--- src/rtl/mmio_router.sv ---
// rtl/mmio_router.sv - CPU data-bus router: region decode, sync-read return, keyboard FIFO, bus-error capture
module mmio_router #(
    parameter int NUM_REGIONS  = 6,
    parameter int PREFIX_SHIFT = 20,
    parameter int KB_REGION    = 6,
    parameter int KB_DEPTH     = 16
) (
    input  logic                      clk,
    input  logic                      rst,
    input  logic [31:0]               cpu_addr,
    input  logic [31:0]               cpu_wrdata,
    input  logic                      cpu_we,
    input  logic                      cpu_re,
    output logic [31:0]               cpu_rddata,
    output logic [31:0]               region_addr,
    output logic [31:0]               region_wrdata,
    output logic [NUM_REGIONS-1:0]    region_we,
    input  logic [NUM_REGIONS*32-1:0] region_rddata,
    input  logic [31:0]               kb_wrdata,
    input  logic                      kb_we,
    output logic                      kb_irq,
    output logic                      err_flag,
    output logic [31:0]               err_addr
);

    localparam int PFX_W = 32 - PREFIX_SHIFT;
    localparam int IDX_W = (NUM_REGIONS > 1) ? $clog2(NUM_REGIONS) : 1;
    localparam int PTR_W = $clog2(KB_DEPTH);
    localparam int CNT_W = PTR_W + 1;

    typedef enum logic [1:0] {
        SEL_UNM = 2'd0,
        SEL_EXT = 2'd1,
        SEL_KB  = 2'd2
    } sel_t;

    typedef enum logic {
        RD_IDLE = 1'b0,
        RD_DATA = 1'b1
    } rd_state_t;

    logic [PFX_W-1:0]        w_pfx;
    logic [PREFIX_SHIFT-1:0] w_off;
    logic                    w_is_ext;
    logic                    w_is_kb;
    logic                    w_unmapped;
    logic                    w_pop_rd;
    logic                    w_stat_rd;
    logic                    w_flush;
    logic                    w_err_clr;
    logic                    w_empty;
    logic                    w_full;
    logic                    w_pop_ok;
    logic                    w_push_ok;
    logic                    w_kb_drop;
    logic [31:0]             w_head;
    logic [31:0]             w_status;
    logic [31:0]             w_kb_rdval;
    logic [31:0]             w_ext_rd;
    logic [31:0]             w_rd_mux;
    rd_state_t               w_rd_next;

    rd_state_t               r_rd_state;
    sel_t                    r_sel;
    logic [IDX_W-1:0]        r_sel_idx;
    logic [31:0]             r_kb_cap;
    logic [31:0]             r_rd_hold;
    logic [31:0]             r_fifo [KB_DEPTH];
    logic [PTR_W-1:0]        r_wr_ptr;
    logic [PTR_W-1:0]        r_rd_ptr;
    logic [CNT_W-1:0]        r_count;
    logic                    r_ovf;
    logic                    r_err_flag;
    logic [31:0]             r_err_addr;

    assign w_pfx      = cpu_addr[31:PREFIX_SHIFT];
    assign w_off      = cpu_addr[PREFIX_SHIFT-1:0];
    assign w_is_ext   = (w_pfx < PFX_W'(NUM_REGIONS));
    assign w_is_kb    = (w_pfx == PFX_W'(KB_REGION));
    assign w_unmapped = (cpu_re || cpu_we) && !w_is_ext && !w_is_kb;

    assign w_pop_rd  = cpu_re && w_is_kb && (w_off == PREFIX_SHIFT'(0));
    assign w_stat_rd = cpu_re && w_is_kb && (w_off == PREFIX_SHIFT'(4));
    assign w_flush   = cpu_we && w_is_kb && (w_off == PREFIX_SHIFT'(8));
    assign w_err_clr = cpu_we && w_is_kb && (w_off == PREFIX_SHIFT'(12));

    assign region_addr   = {{PFX_W{1'b0}}, w_off};
    assign region_wrdata = cpu_wrdata;

    always_comb begin
        region_we = '0;
        for (int i = 0; i < NUM_REGIONS; i++) begin
            if (cpu_we && w_is_ext && (w_pfx == PFX_W'(i))) begin
                region_we[i] = 1'b1;
            end
        end
    end

    // A pop at full frees the slot the simultaneous push needs, so both are taken.
    assign w_empty   = (r_count == '0);
    assign w_full    = (r_count == CNT_W'(KB_DEPTH));
    assign w_pop_ok  = w_pop_rd && !w_empty;
    assign w_push_ok = kb_we && (!w_full || w_pop_ok) && !w_flush;
    assign w_kb_drop = kb_we && w_full && !w_pop_ok && !w_flush;
    assign w_head    = r_fifo[r_rd_ptr];
    assign w_status  = {16'b0, r_ovf, w_full, w_empty, 13'(r_count)};
    assign kb_irq    = !w_empty;

    always_comb begin
        w_kb_rdval = '0;
        if (w_pop_rd && !w_empty) begin
            w_kb_rdval = w_head;
        end else if (w_stat_rd) begin
            w_kb_rdval = w_status;
        end
    end

    always_ff @(posedge clk or posedge rst) begin
        if (rst) begin
            r_wr_ptr <= '0;
            r_rd_ptr <= '0;
            r_count  <= '0;
            r_ovf    <= 1'b0;
        end else begin
            if (w_flush) begin
                r_wr_ptr <= '0;
                r_rd_ptr <= '0;
                r_count  <= '0;
            end else begin
                if (w_push_ok) begin
                    r_wr_ptr <= r_wr_ptr + PTR_W'(1);
                end
                if (w_pop_ok) begin
                    r_rd_ptr <= r_rd_ptr + PTR_W'(1);
                end
                if (w_push_ok && !w_pop_ok) begin
                    r_count <= r_count + CNT_W'(1);
                end else if (!w_push_ok && w_pop_ok) begin
                    r_count <= r_count - CNT_W'(1);
                end
            end
            // A drop in the same edge as a status read must not be lost.
            if (w_kb_drop) begin
                r_ovf <= 1'b1;
            end else if (w_stat_rd) begin
                r_ovf <= 1'b0;
            end
        end
    end

    always_ff @(posedge clk) begin
        if (w_push_ok) begin
            r_fifo[r_wr_ptr] <= kb_wrdata;
        end
    end

    always_ff @(posedge clk or posedge rst) begin
        if (rst) begin
            r_err_flag <= 1'b0;
            r_err_addr <= '0;
        end else if (w_err_clr) begin
            r_err_flag <= 1'b0;
            r_err_addr <= '0;
        end else if (w_unmapped && !r_err_flag) begin
            r_err_flag <= 1'b1;
            r_err_addr <= cpu_addr;
        end
    end

    assign err_flag = r_err_flag;
    assign err_addr = r_err_addr;

    always_ff @(posedge clk or posedge rst) begin
        if (rst) begin
            r_sel     <= SEL_UNM;
            r_sel_idx <= '0;
            r_kb_cap  <= '0;
        end else if (cpu_re) begin
            r_sel_idx <= w_is_ext ? w_pfx[IDX_W-1:0] : '0;
            r_kb_cap  <= w_kb_rdval;
            if (w_is_ext) begin
                r_sel <= SEL_EXT;
            end else if (w_is_kb) begin
                r_sel <= SEL_KB;
            end else begin
                r_sel <= SEL_UNM;
            end
        end
    end

    always_comb begin
        w_ext_rd = '0;
        for (int i = 0; i < NUM_REGIONS; i++) begin
            if (r_sel_idx == IDX_W'(i)) begin
                w_ext_rd = region_rddata[i*32 +: 32];
            end
        end
    end

    always_comb begin
        case (r_sel)
            SEL_EXT: w_rd_mux = w_ext_rd;
            SEL_KB:  w_rd_mux = r_kb_cap;
            default: w_rd_mux = '0;
        endcase
    end

    // Read data is live from the RAMs for one cycle, then frozen until the next load.
    always_ff @(posedge clk or posedge rst) begin
        if (rst) begin
            r_rd_state <= RD_IDLE;
            r_rd_hold  <= '0;
        end else begin
            r_rd_state <= w_rd_next;
            if (r_rd_state == RD_DATA) begin
                r_rd_hold <= w_rd_mux;
            end
        end
    end

    always_comb begin
        w_rd_next  = RD_IDLE;
        cpu_rddata = r_rd_hold;
        if (cpu_re) begin
            w_rd_next = RD_DATA;
        end
        if (r_rd_state == RD_DATA) begin
            cpu_rddata = w_rd_mux;
        end
    end

endmodule
--- config.mk ---
export PLATFORM = asap7
export DESIGN_NAME = mmio_router
export DESIGN_NICKNAME = d
export VERILOG_FILES = /design/src/rtl/mmio_router.sv
export SDC_FILE = /design/constraint.sdc
export NUM_CORES = 1
export LEC_CHECK = 0
export BUFFER_PORTS_ARGS = -buffer_cell BUFx2_ASAP7_75t_R
export CAP_MARGIN = 10
export CELL_PAD_IN_SITES_DETAIL_PLACEMENT = 1
export CELL_PAD_IN_SITES_GLOBAL_PLACEMENT = 1
export CORE_MARGIN = 1.2
export CORE_UTILIZATION = 42
export CORNER = TC
export DETAILED_ROUTE_END_ITERATION = 6
export PLACE_DENSITY = 0.81
export SYNTH_ARGS = -nofsm -noshare
export SYNTH_HDL_FRONTEND = slang
export SYNTH_SLANG_ARGS = --single-unit
--- constraint.sdc ---
# times in ps, capacitances in fF
create_clock -name clk -period 395 [get_ports clk]
set_input_delay 19.75 -clock clk [delete_from_list [all_inputs] [get_ports clk]]
set_output_delay 19.75 -clock clk [all_outputs]
set_load 5 [all_outputs]
== Word level (Yosys, flattened, before mapping) ==
Memories as Yosys holds them, arrays and structs flattened.
Index checks and enable logic that the tools add are counted.

* Equal/unequal tests: 17
* Reduce and logical (&&, ||, !) cells: 43
* Order comparisons: 1
* Add/sub/neg operators: 4
* Mux-type cells: 35

{| class="wikitable"
|+ Operators by type and width
! cell !! count
|-
| two-way mux 32 bit || 10
|-
| one-hot mux 32 bit (2 select lines) || 1
|-
| == test 20 x 4 -> 1 bit (second input constant) || 2
|-
| == test 12 x 3 -> 1 bit (second input constant) || 3
|-
| == test 12 x 2 -> 1 bit (second input constant) || 2
|-
| logical AND 1 bit || 24
|-
| == test 20 x 3 -> 1 bit (second input constant) || 1
|-
| logical NOT 20 bit || 1
|-
| two-way mux 16 bit || 1
|-
| two-way mux 4 bit || 4
|-
| two-way mux 5 bit || 3
|-
| two-way mux 1 bit || 13
|-
| == test 12 x 1 -> 1 bit (second input constant) || 1
|-
| logical NOT 12 bit || 1
|-
| less-than comparator 12 x 3 -> 1 bit (second input constant) || 1
|-
| adder 4 x 1 -> 4 bit (second input constant) || 2
|-
| logical NOT 1 bit || 8
|-
| nonzero test 2 bit || 4
|-
| == test 3 x 2 -> 1 bit (second input constant) || 2
|-
| == test 3 bit (second input constant) || 2
|-
| adder 5 x 1 -> 5 bit (second input constant) || 1
|-
| == test 5 bit (second input constant) || 1
|-
| logical NOT 5 bit || 1
|-
| subtractor 5 x 1 -> 5 bit (second input constant) || 1
|-
| 8 further kinds || 10
|}

* Flip-flop bits (word level): 117
* Memories kept: 1
* Input bits: 293
* Memory bits (writable): 512

{| class="wikitable"
|+ Memories
! memory !! depth !! bits a word !! rd ports !! clocked after Yosys merged registers in !! write ports !! line !! source
|-
| r_fifo || 16 || 32 || 1 || 0 || 1 || 68 || <nowiki>logic [31:0] r_fifo [KB_DEPTH];</nowiki>
|}

== Depth between registers and ports, before layout ==
Gate-level depths: netlist of run 1.

* Word-level depth: 12
* Mapped depth: 13
* Depth with buffers taken out: 12

== Least setup slack after synthesis of run 1 ==
OpenSTA, ideal clock, no wires.

* Kind: register to register
* From: register r_count[3]
* To: register r_count[3]
* Arrival: 390.7 ps
* Stages on the path, launching flop included: 12
* Period minus slack after synthesis: 418.5 ps
* Setup slack: -23.5 ps
* Path buffers: 1
* Cells stage by stage: DFFASRHQNx1 AND4x1 AND2x2 OR5x1 BUFx2 AND2x2 INVx1 FAx1 FAx1 NOR3x1 OR3x1 AOI22x1

* Cells in the longest elaborated chain, start to end: 9
* Elaborated cells on any way between the ends: 18
* Those cells by class: add/sub (2); eq/ne (1); mux (3); reduce/logical (12)

{| class="wikitable"
|+ RTL lines
! item !! line !! source
|-
| start: declaration || 71 || <nowiki>logic [CNT_W-1:0] r_count;</nowiki>
|-
| start signal: assignment || 137 || <nowiki>r_count <= r_count + CNT_W'(1);</nowiki>
|-
| start signal: assignment || 139 || <nowiki>r_count <= r_count - CNT_W'(1);</nowiki>
|-
| parallel branches: the longest is 9 deep, another holds subtractor 5 x 1 -> 5 bit || n/a ||
|}

Parallel ways; which one is timed is not known. The select of a mux whose other input is x is not followed.
A chain may end at the register's enable or synchronous reset.

== Worst setup path after layout of run 1 ==
* From: register r_sel_idx[2]
* To: output port cpu_rddata[31]

* Cells in the longest elaborated chain, start to end: 9
* Elaborated cells on any way between the ends: 14
* Those cells by class: eq/ne (5); mux (8); reduce/logical (1)

{| class="wikitable"
|+ RTL lines
! item !! line !! source
|-
| start: declaration || 65 || <nowiki>logic [IDX_W-1:0] r_sel_idx;</nowiki>
|-
| start signal: assignment || 179 || <nowiki>r_sel_idx <= w_is_ext ? w_pfx[IDX_W-1:0] : '0;</nowiki>
|-
| logical NOT 3 bit || 194 || <nowiki>if (r_sel_idx == IDX_W'(i)) begin</nowiki>
|-
| two-way mux 32 bit (5 in series) || 194 ||
|-
| two-way mux 32 bit (*) || 194 ||
|-
| one-hot mux 32 bit (2 select lines) (*) || 201 || <nowiki>case (r_sel)</nowiki>
|-
| two-way mux 32 bit (*) || n/a ||
|-
| end: declaration || 14 || <nowiki>output logic [31:0] cpu_rddata,</nowiki>
|}

Every way passes the cells marked *; elsewhere a longest branch is shown, timed or not.

==> flow_metrics.env, run 1 <==
export IMPL_timing_reg2reg_setup_slack_ps=6
export IMPL_ys_seq_area_frac=0.427
export IMPL_p_int_mw=5.68
export IMPL_whs_ps=2.70
export IMPL_setup_viol=32
export IMPL_grt_max_degree=136
export IMPL_cp_arrival_ps=448
export IMPL_die_x_um=35.3
export IMPL_dp_hpwl_mm=7.72
export IMPL_drive_above_1_share=0.318
export IMPL_r2r_start="r_count[1]$_DFFE_PP0P_"
export IMPL_nets=4442
export IMPL_vdd_drop_max_v=0.00495
export IMPL_drtIter0Drc=991
export IMPL_powerDensity_mw_per_mm2=15700
export IMPL_syn_area_per_cell_um2=0.128
export IMPL_die_area_mm2=0.00124
export IMPL_period_share=1.18
export IMPL_fin_crit_ps=467
export IMPL_coreArea_mm2=0.00107
export IMPL_cp_startpoint="r_sel_idx[2]$_DFFE_PP0P_"
export IMPL_status="finished with violations"
export IMPL_place_congestion=0.587
export IMPL_yosysUniqueCellTypes=40
export IMPL_critPathLaunchType="flip-flop"
export IMPL_cts_tree="built"
export IMPL_via_per_inst=7.78
export IMPL_finalClockSkew_ps=12.7
export IMPL_power_switching_mw=2.46
export IMPL_critPathMaxStageDelay_ps=78
export IMPL_drv_cap=0
export IMPL_grt_pass1_wl_mm=18.4
export IMPL_worst_slack_ps=-72.4
export IMPL_firstDrtPassIters=4
export IMPL_num_io_pins=429
export IMPL_seq_power_share=0.487
export IMPL_netlist_area_um2=453
export IMPL_hp_class="in -> reg"
export IMPL_totalWireLength_mm=13.1
export IMPL_grt_ovfl_total=0
export IMPL_stdcell_count=4477
export IMPL_criticalPathCategory="reg -> out"
export IMPL_area_delta_synth_final_pct=14.3
export IMPL_cp_max_fo=7
export IMPL_max_freq_mhz=2140
export IMPL_required_ps=375
export IMPL_rsz0062_at_grt="yes"
export IMPL_cts_root_buffer="BUFx8"
export IMPL_path_delay_family="compound AO/OA/AOI/OAI gates"
export IMPL_clkTransAtPathRegs_ps=18
export IMPL_power_share_clock=0.178
export IMPL_path_buf_inv=3
export IMPL_tightest_slew_ps=261
export IMPL_drc=0
export IMPL_grtUsageTotal=0.117
export IMPL_cts_buffers=36
export IMPL_synth_seq_cells=629
export IMPL_wire_per_inst_um=2.92
export IMPL_clock_latency_ps=99
export IMPL_grt_pass1_vias=31523
export IMPL_combPwrFrac=0.335
export IMPL_yosysWarningCount=1
export IMPL_power_leakage_nw=438
export IMPL_slowest_stage="DFFASRHQNx1"
export IMPL_netlist_instances=3533
export IMPL_start_util=0.423
export IMPL_cts_sinks=629
export IMPL_hp_start="kb_wrdata[20]"
export IMPL_cts_max_path_buffers=3
export IMPL_dp_cells=4072
export IMPL_crit_chain="BUFx3 -> AND3x2 -> BUFx6f -> AO22x1 -> AO221x1 -> AO221x1 -> AO22x1 -> OA21x2 -> BUFx6f"
export IMPL_vias=34848
export IMPL_p_sw_frac=0.302
export IMPL_setup_tns_ps=-2055
export IMPL_io_buffers=352
export IMPL_postRouteAntennaNets=0
export IMPL_htree_num_levels=2
export IMPL_endpoint_kind="output port"
export IMPL_slew_headroom=0.184
export IMPL_finalMaxSlewViolations=0
export IMPL_row_count=121
export IMPL_hold_viol=0
export IMPL_fin_util=0.484
export IMPL_n_antenna_cell=0
export IMPL_violations="setup timing"
export IMPL_die_y_um=35.3
[layout make-up]
class	instances	area, um^2
fillers	7092	552
multi-input cells	2196	211
flip-flops and latches	629	194
repair buffers	817	68.4
inverters	338	14.9
clock buffers	50	13.7
well taps	303	8.84
tie cells	129	5.64
clock inverters	15	1.91
[flip-flops by register name (all words and copies together) (netlist names), 2 cells and up]
register / flops
r_wr_ptr: 4
r_kb_cap: 32
r_rd_ptr: 4
err_addr: 32
r_count: 5
r_sel_idx: 3
r_fifo: 512
r_rd_hold: 32
r_sel: 2
[metal layers]
| metal | global-route usage | vias to the layer above | wire length [um] |
|---|---|---|---|
| M1 | - | 12832 | - |
| M2 | 0.269 | 19257 | 4670 |
| M3 | 0.245 | 2427 | 6380 |
| M7 | 0 | - | 0 |
| M4 | 0.0303 | 315 | 1560 |
| M5 | 0.0241 | 17 | 456 |
| M6 | 0.000346 | 0 | 3 |
[final timing paths]
kind / to / cells past startpoint
max: cpu_rddata[31] / 9
min: r_fifo[15][20]$_DFFE_PP_ / 5
max reg2reg: r_fifo[2][14]$_DFFE_PP_ / 9
min reg2reg: r_kb_cap[14]$_DFFE_PP0P_ / 1
max in group asynchronous: r_rd_hold[16]$_DFF_PP0_ / 7
min in group asynchronous: r_kb_cap[31]$_DFFE_PP0P_ / 7
[through the flow]
stage	total power [mW]	area, um^2	worst slack, ps
2_1_floorplan	6.41	459	-3.63
3_3_place_gp	6.60	475	-5.98
3_5_place_dp	6.66	475	-11.6
4_1_cts	8.13	516	-53.9
5_1_grt	8.40	518	-79.1
6_report	8.15	518	-72.4
[logic make-up (layout without fill, tap and decap cells)]
family | Yosys count | count (layout) | share of synthesized area
buffers and inverters | 706 | 1220 | 0.108
adders and majority gates | 2 | 2 | 0.000900
and+or+nand+nor | 1104 | 1104 | 0.216
AOI/OAI and AO/OA | 1085 | 1085 | 0.247
xor gates and xnor gates | 5 | 5 | 0.00177
other | 2 | 129 | 0.000193
DFF | 629 | 629 | 0.427
[power groups by stage]
| stage | Combinational (mW) | Sequential [mW] | Clock [mW] |
|---|---|---|---|
| 2_1_floorplan | 2.44 | 3.97 | 0 |
| 3_3_place_gp | 2.57 | 4.02 | 0 |
| 3_5_place_dp | 2.62 | 4.03 | 0 |
| 4_1_cts | 2.71 | 3.97 | 1.45 |
| 5_1_grt | 2.87 | 4.02 | 1.51 |
| 6_report | 2.73 | 3.97 | 1.45 |
[synthesized netlist by cell type (all sizes together)]
cell       instances  share of area
AND2              56          0.011
AND3              83          0.016
AND4              11         0.0025
AND5               5         0.0021
AO21             598           0.12
AO22              67          0.019
AO221             65          0.021
AO32               6         0.0015
AOI21              3        0.00077
AOI211             4         0.0015
AOI22              1        0.00032
BUF              368          0.075
DFFASRHQN        117          0.098
DFFHQN           512           0.33
FA                 2        0.00090
INV              338          0.033
NAND2            287          0.055
NAND3              1        0.00035
NOR2             521           0.10
NOR3               3         0.0011
OA21              67          0.015
OA211            254          0.065
OA31               1        0.00048
OAI21             18         0.0046
OAI22              1        0.00032
OR2               10         0.0019
OR3              115          0.022
OR4                9         0.0020
OR5                3        0.00077
TIEHI              1       0.000096
TIELO              1       0.000096
XNOR2              5         0.0018
[timing repair]
item	in CTS	in global routing
gates cloned	7	2
setup buffers	19	13
setup endpoints to repair	32	33
hold buffers	298	1
pin swaps	9	9
hold endpoints to repair	625	1
gates resized for setup	85	25
[cell usage in the layout, fill, tap and decap left out, types with 4 or more instances in the layout]
cell / n
AO22x2: 7
OR3x1: 115
NAND2x1: 286
BUFx8: 6
BUFx4f: 14
AO21x1: 569
INVx2: 4
BUFx3: 106
INVx3: 10
BUFx16f: 31
OA211x2: 254
INVx1: 332
OA21x2: 67
AND3x1: 77
OAI21x1: 18
AO21x2: 29
AND4x1: 11
NOR2x1: 520
XNOR2x2: 5
AOI211x1: 4
AO32x1: 6
AND2x2: 54
BUFx24: 5
BUFx2: 623
DFFASRHQNx1: 117
BUFx6f: 73
BUFx10: 7
AO221x1: 65
AO22x1: 60
AND3x2: 4
TIELOx1: 12
OR2x2: 10
TIEHIx1: 117
DFFHQNx1: 512
OR4x1: 9
[tightest hold or removal path, stage by stage]
cell	delay (ps)
BUFx2	15
BUFx2	17
BUFx2	21
AND2x2	21
AO21x1	18
(Power assumes the default switching activity.)
==> run 2: changes to the inputs <==
BUFFER_PORTS_ARGS = -buffer_cell BUFx3_ASAP7_75t_R   (was -buffer_cell BUFx2_ASAP7_75t_R)
==> flow_metrics.env, run 2 (synthesis gave the netlist of run 1 again) <==
export IMPL_htree_num_levels=2
export IMPL_wire_per_inst_um=2.90
export IMPL_totalWireLength_mm=13.0
export IMPL_fillers=7024
export IMPL_coreArea_mm2=0.00107
export IMPL_vdd_drop_max_v=0.00589
export IMPL_cp_max_fo=6
export IMPL_period_share=1.18
export IMPL_cp_arrival_ps=445
export IMPL_required_ps=375
export IMPL_violations="setup timing"
export IMPL_cts_tree="built"
export IMPL_worst_slack_ps=-69.8
export IMPL_m2_length_mm=4.70
export IMPL_slew_headroom=0.366
export IMPL_row_count=121
export IMPL_cts_sinks=629
export IMPL_grt_pass1_wl_mm=18.2
export IMPL_start_util=0.423
export IMPL_die_area_mm2=0.00124
export IMPL_cts_max_path_buffers=3
export IMPL_num_io_pins=429
export IMPL_criticalPathCategory="reg -> out"
export IMPL_fin_util=0.487
export IMPL_io_buffers=352
export IMPL_hold_viol=0
export IMPL_mostFrequentLayoutCells="569 x AO21x1, 520 x NOR2x1, 512 x DFFHQNx1"
export IMPL_r2r_end="r_fifo[3][4]$_DFFE_PP_"
export IMPL_status="finished with violations"
export IMPL_dp_hpwl_mm=7.58
export IMPL_grt_ovfl_total=0
export IMPL_top_register="r_fifo"
export IMPL_stdcell_count=4466
export IMPL_m3_length_mm=6.27
export IMPL_crit_end="cpu_rddata[11]"
export IMPL_power_leakage_nw=449
export IMPL_max_freq_mhz=2150
export IMPL_place_congestion=0.581
export IMPL_powerDensity_mw_per_mm2=15600
export IMPL_cts_root_buffer="BUFx8"
export IMPL_drive_above_1_share=0.317
export IMPL_firstDrtPassIters=6
export IMPL_r2r_start="r_count[4]$_DFFE_PP0P_"
export IMPL_critPathLaunchType="flip-flop"
export IMPL_cts_buffers=36
export IMPL_die_y_um=35.3
export IMPL_clkTransAtPathRegs_ps=18
export IMPL_area_delta_synth_final_pct=15.0
export IMPL_via_per_inst=7.80
export IMPL_tightest_slew_ps=203
export IMPL_finalMaxSlewViolations=0
export IMPL_grtUsageTotal=0.116
export IMPL_postRouteAntennaNets=0
export IMPL_cp_startpoint="r_sel_idx[2]$_DFFE_PP0P_"
export IMPL_finalClockSkew_ps=13.5
export IMPL_die_x_um=35.3
export IMPL_fin_crit_ps=465
export IMPL_grt_max_degree=136
export IMPL_drv_cap=0
export IMPL_timing_reg2reg_setup_slack_ps=-0.6
export IMPL_rsz0062_at_grt="yes"
export IMPL_setup_tns_ps=-1872
export IMPL_n_antenna_cell=0
export IMPL_drc=0
export IMPL_grt_pass1_vias=31194
export IMPL_endpoint_kind="output port"
export IMPL_clock_latency_ps=99
export IMPL_largest_reg_flops=512
export IMPL_nets=4432
export IMPL_routed_wl_m4_mm=1.48
export IMPL_hp_class="in -> reg"
export IMPL_drtIter0Drc=1056
export IMPL_reg2reg_depth=8
export IMPL_setup_viol=33
export IMPL_vias=34845
export IMPL_highest_layer="M7"
export IMPL_dp_cells=4044
export IMPL_final_common_cell="AO21x1"
==> run 2: changes by cell type in the layout (fill, tap and decap cells not counted), moves of 2 or more <==
cell	previous run	this run
BUFx3	106	394
INVx5	3	1
INVx1	332	330
AO22x2	7	11
BUFx16f	31	33
AO22x1	60	56
INVx3	10	6
INVx4	0	2
BUFx12f	2	4
BUFx2	623	336
BUFx6f	73	65
==> run 2: worst min-delay path by stage <==
stage / slack [ps] / cells after the start / start / endpoint
floorplan: 9 / 0 / cpu_re / r_rd_state$_DFF_PP0_
global placement: 35 / 1 / cpu_re / r_rd_state$_DFF_PP0_
detailed placement: 35 / 1 / cpu_re / r_rd_state$_DFF_PP0_
CTS: 0.01 / 4 / kb_wrdata[27] / r_fifo[14][27]$_DFFE_PP_
global route: 0.5 / 4 / region_rddata[142] / r_rd_hold[14]$_DFF_PP0_
finish: 3 / 4 / region_rddata[142] / r_rd_hold[14]$_DFF_PP0_
==> run 2: final cells by class <==
| type | instances | area, um^2 | share of cell area |
|---|---|---|---|
| tap | 303 | 8.84 | 0.0169 |
| clock buffer | 56 | 13.7 | 0.0263 |
| inverter | 338 | 14.9 | 0.0286 |
| multi-input combinational | 2196 | 211 | 0.405 |
| sequential | 629 | 194 | 0.371 |
| tie | 129 | 5.64 | 0.0108 |
| timing repair buffer | 807 | 72.2 | 0.138 |
| clock inverter | 8 | 1.22 | 0.00235 |
==> run 2: report_power, final <==
part | internal, mW | switching, mW | leakage [nW]
combinational | 1.64 | 1.12 | 289
clock | 0.727 | 0.682 | 21.9
sequential | 3.34 | 0.639 | 138
==> run 2: routing by layer <==
layer / GRT usage / up-vias
M7: 0 / -
M6: 0.000346 / 6
M5: 0.0254 / 22
M4: 0.0258 / 324
M3: 0.240 / 2264
M2: 0.272 / 19418
M1: - / 12811
==> run 2: metrics by stage <==
step	cell area [um^2]	setup WS [ps]	hold slack [ps]	power, mW
floorplan	459	-3.63	9.37	6.41
finish	522	-69.8	2.65	8.15
global route	522	-83.2	0.485	8.41
global placement	478	-1.64	34.6	6.60
CTS	520	-58.3	0.0148	8.14
detailed placement	478	-3.06	34.5	6.66
==> run 2: repair_timing <==
action	4_1_cts	5_1_grt
cloned	4	3
resized for setup	44	37
pin swaps	3	10
hold endpoints to repair	624	2
hold buffers	325	1
setup buffers	17	8
endpoints found under the setup margin	32	32
==> run 2: critical path, cell delays in order, from the launching register on <==
cell,delay (ps)
DFFASRHQNx1,78
BUFx3,31
AND3x4,26
BUFx12f,20
BUFx12f,19
AO22x2,26
AO221x1,32
AO221x1,34
AO22x1,28
OA21x2,28
BUFx6f,22
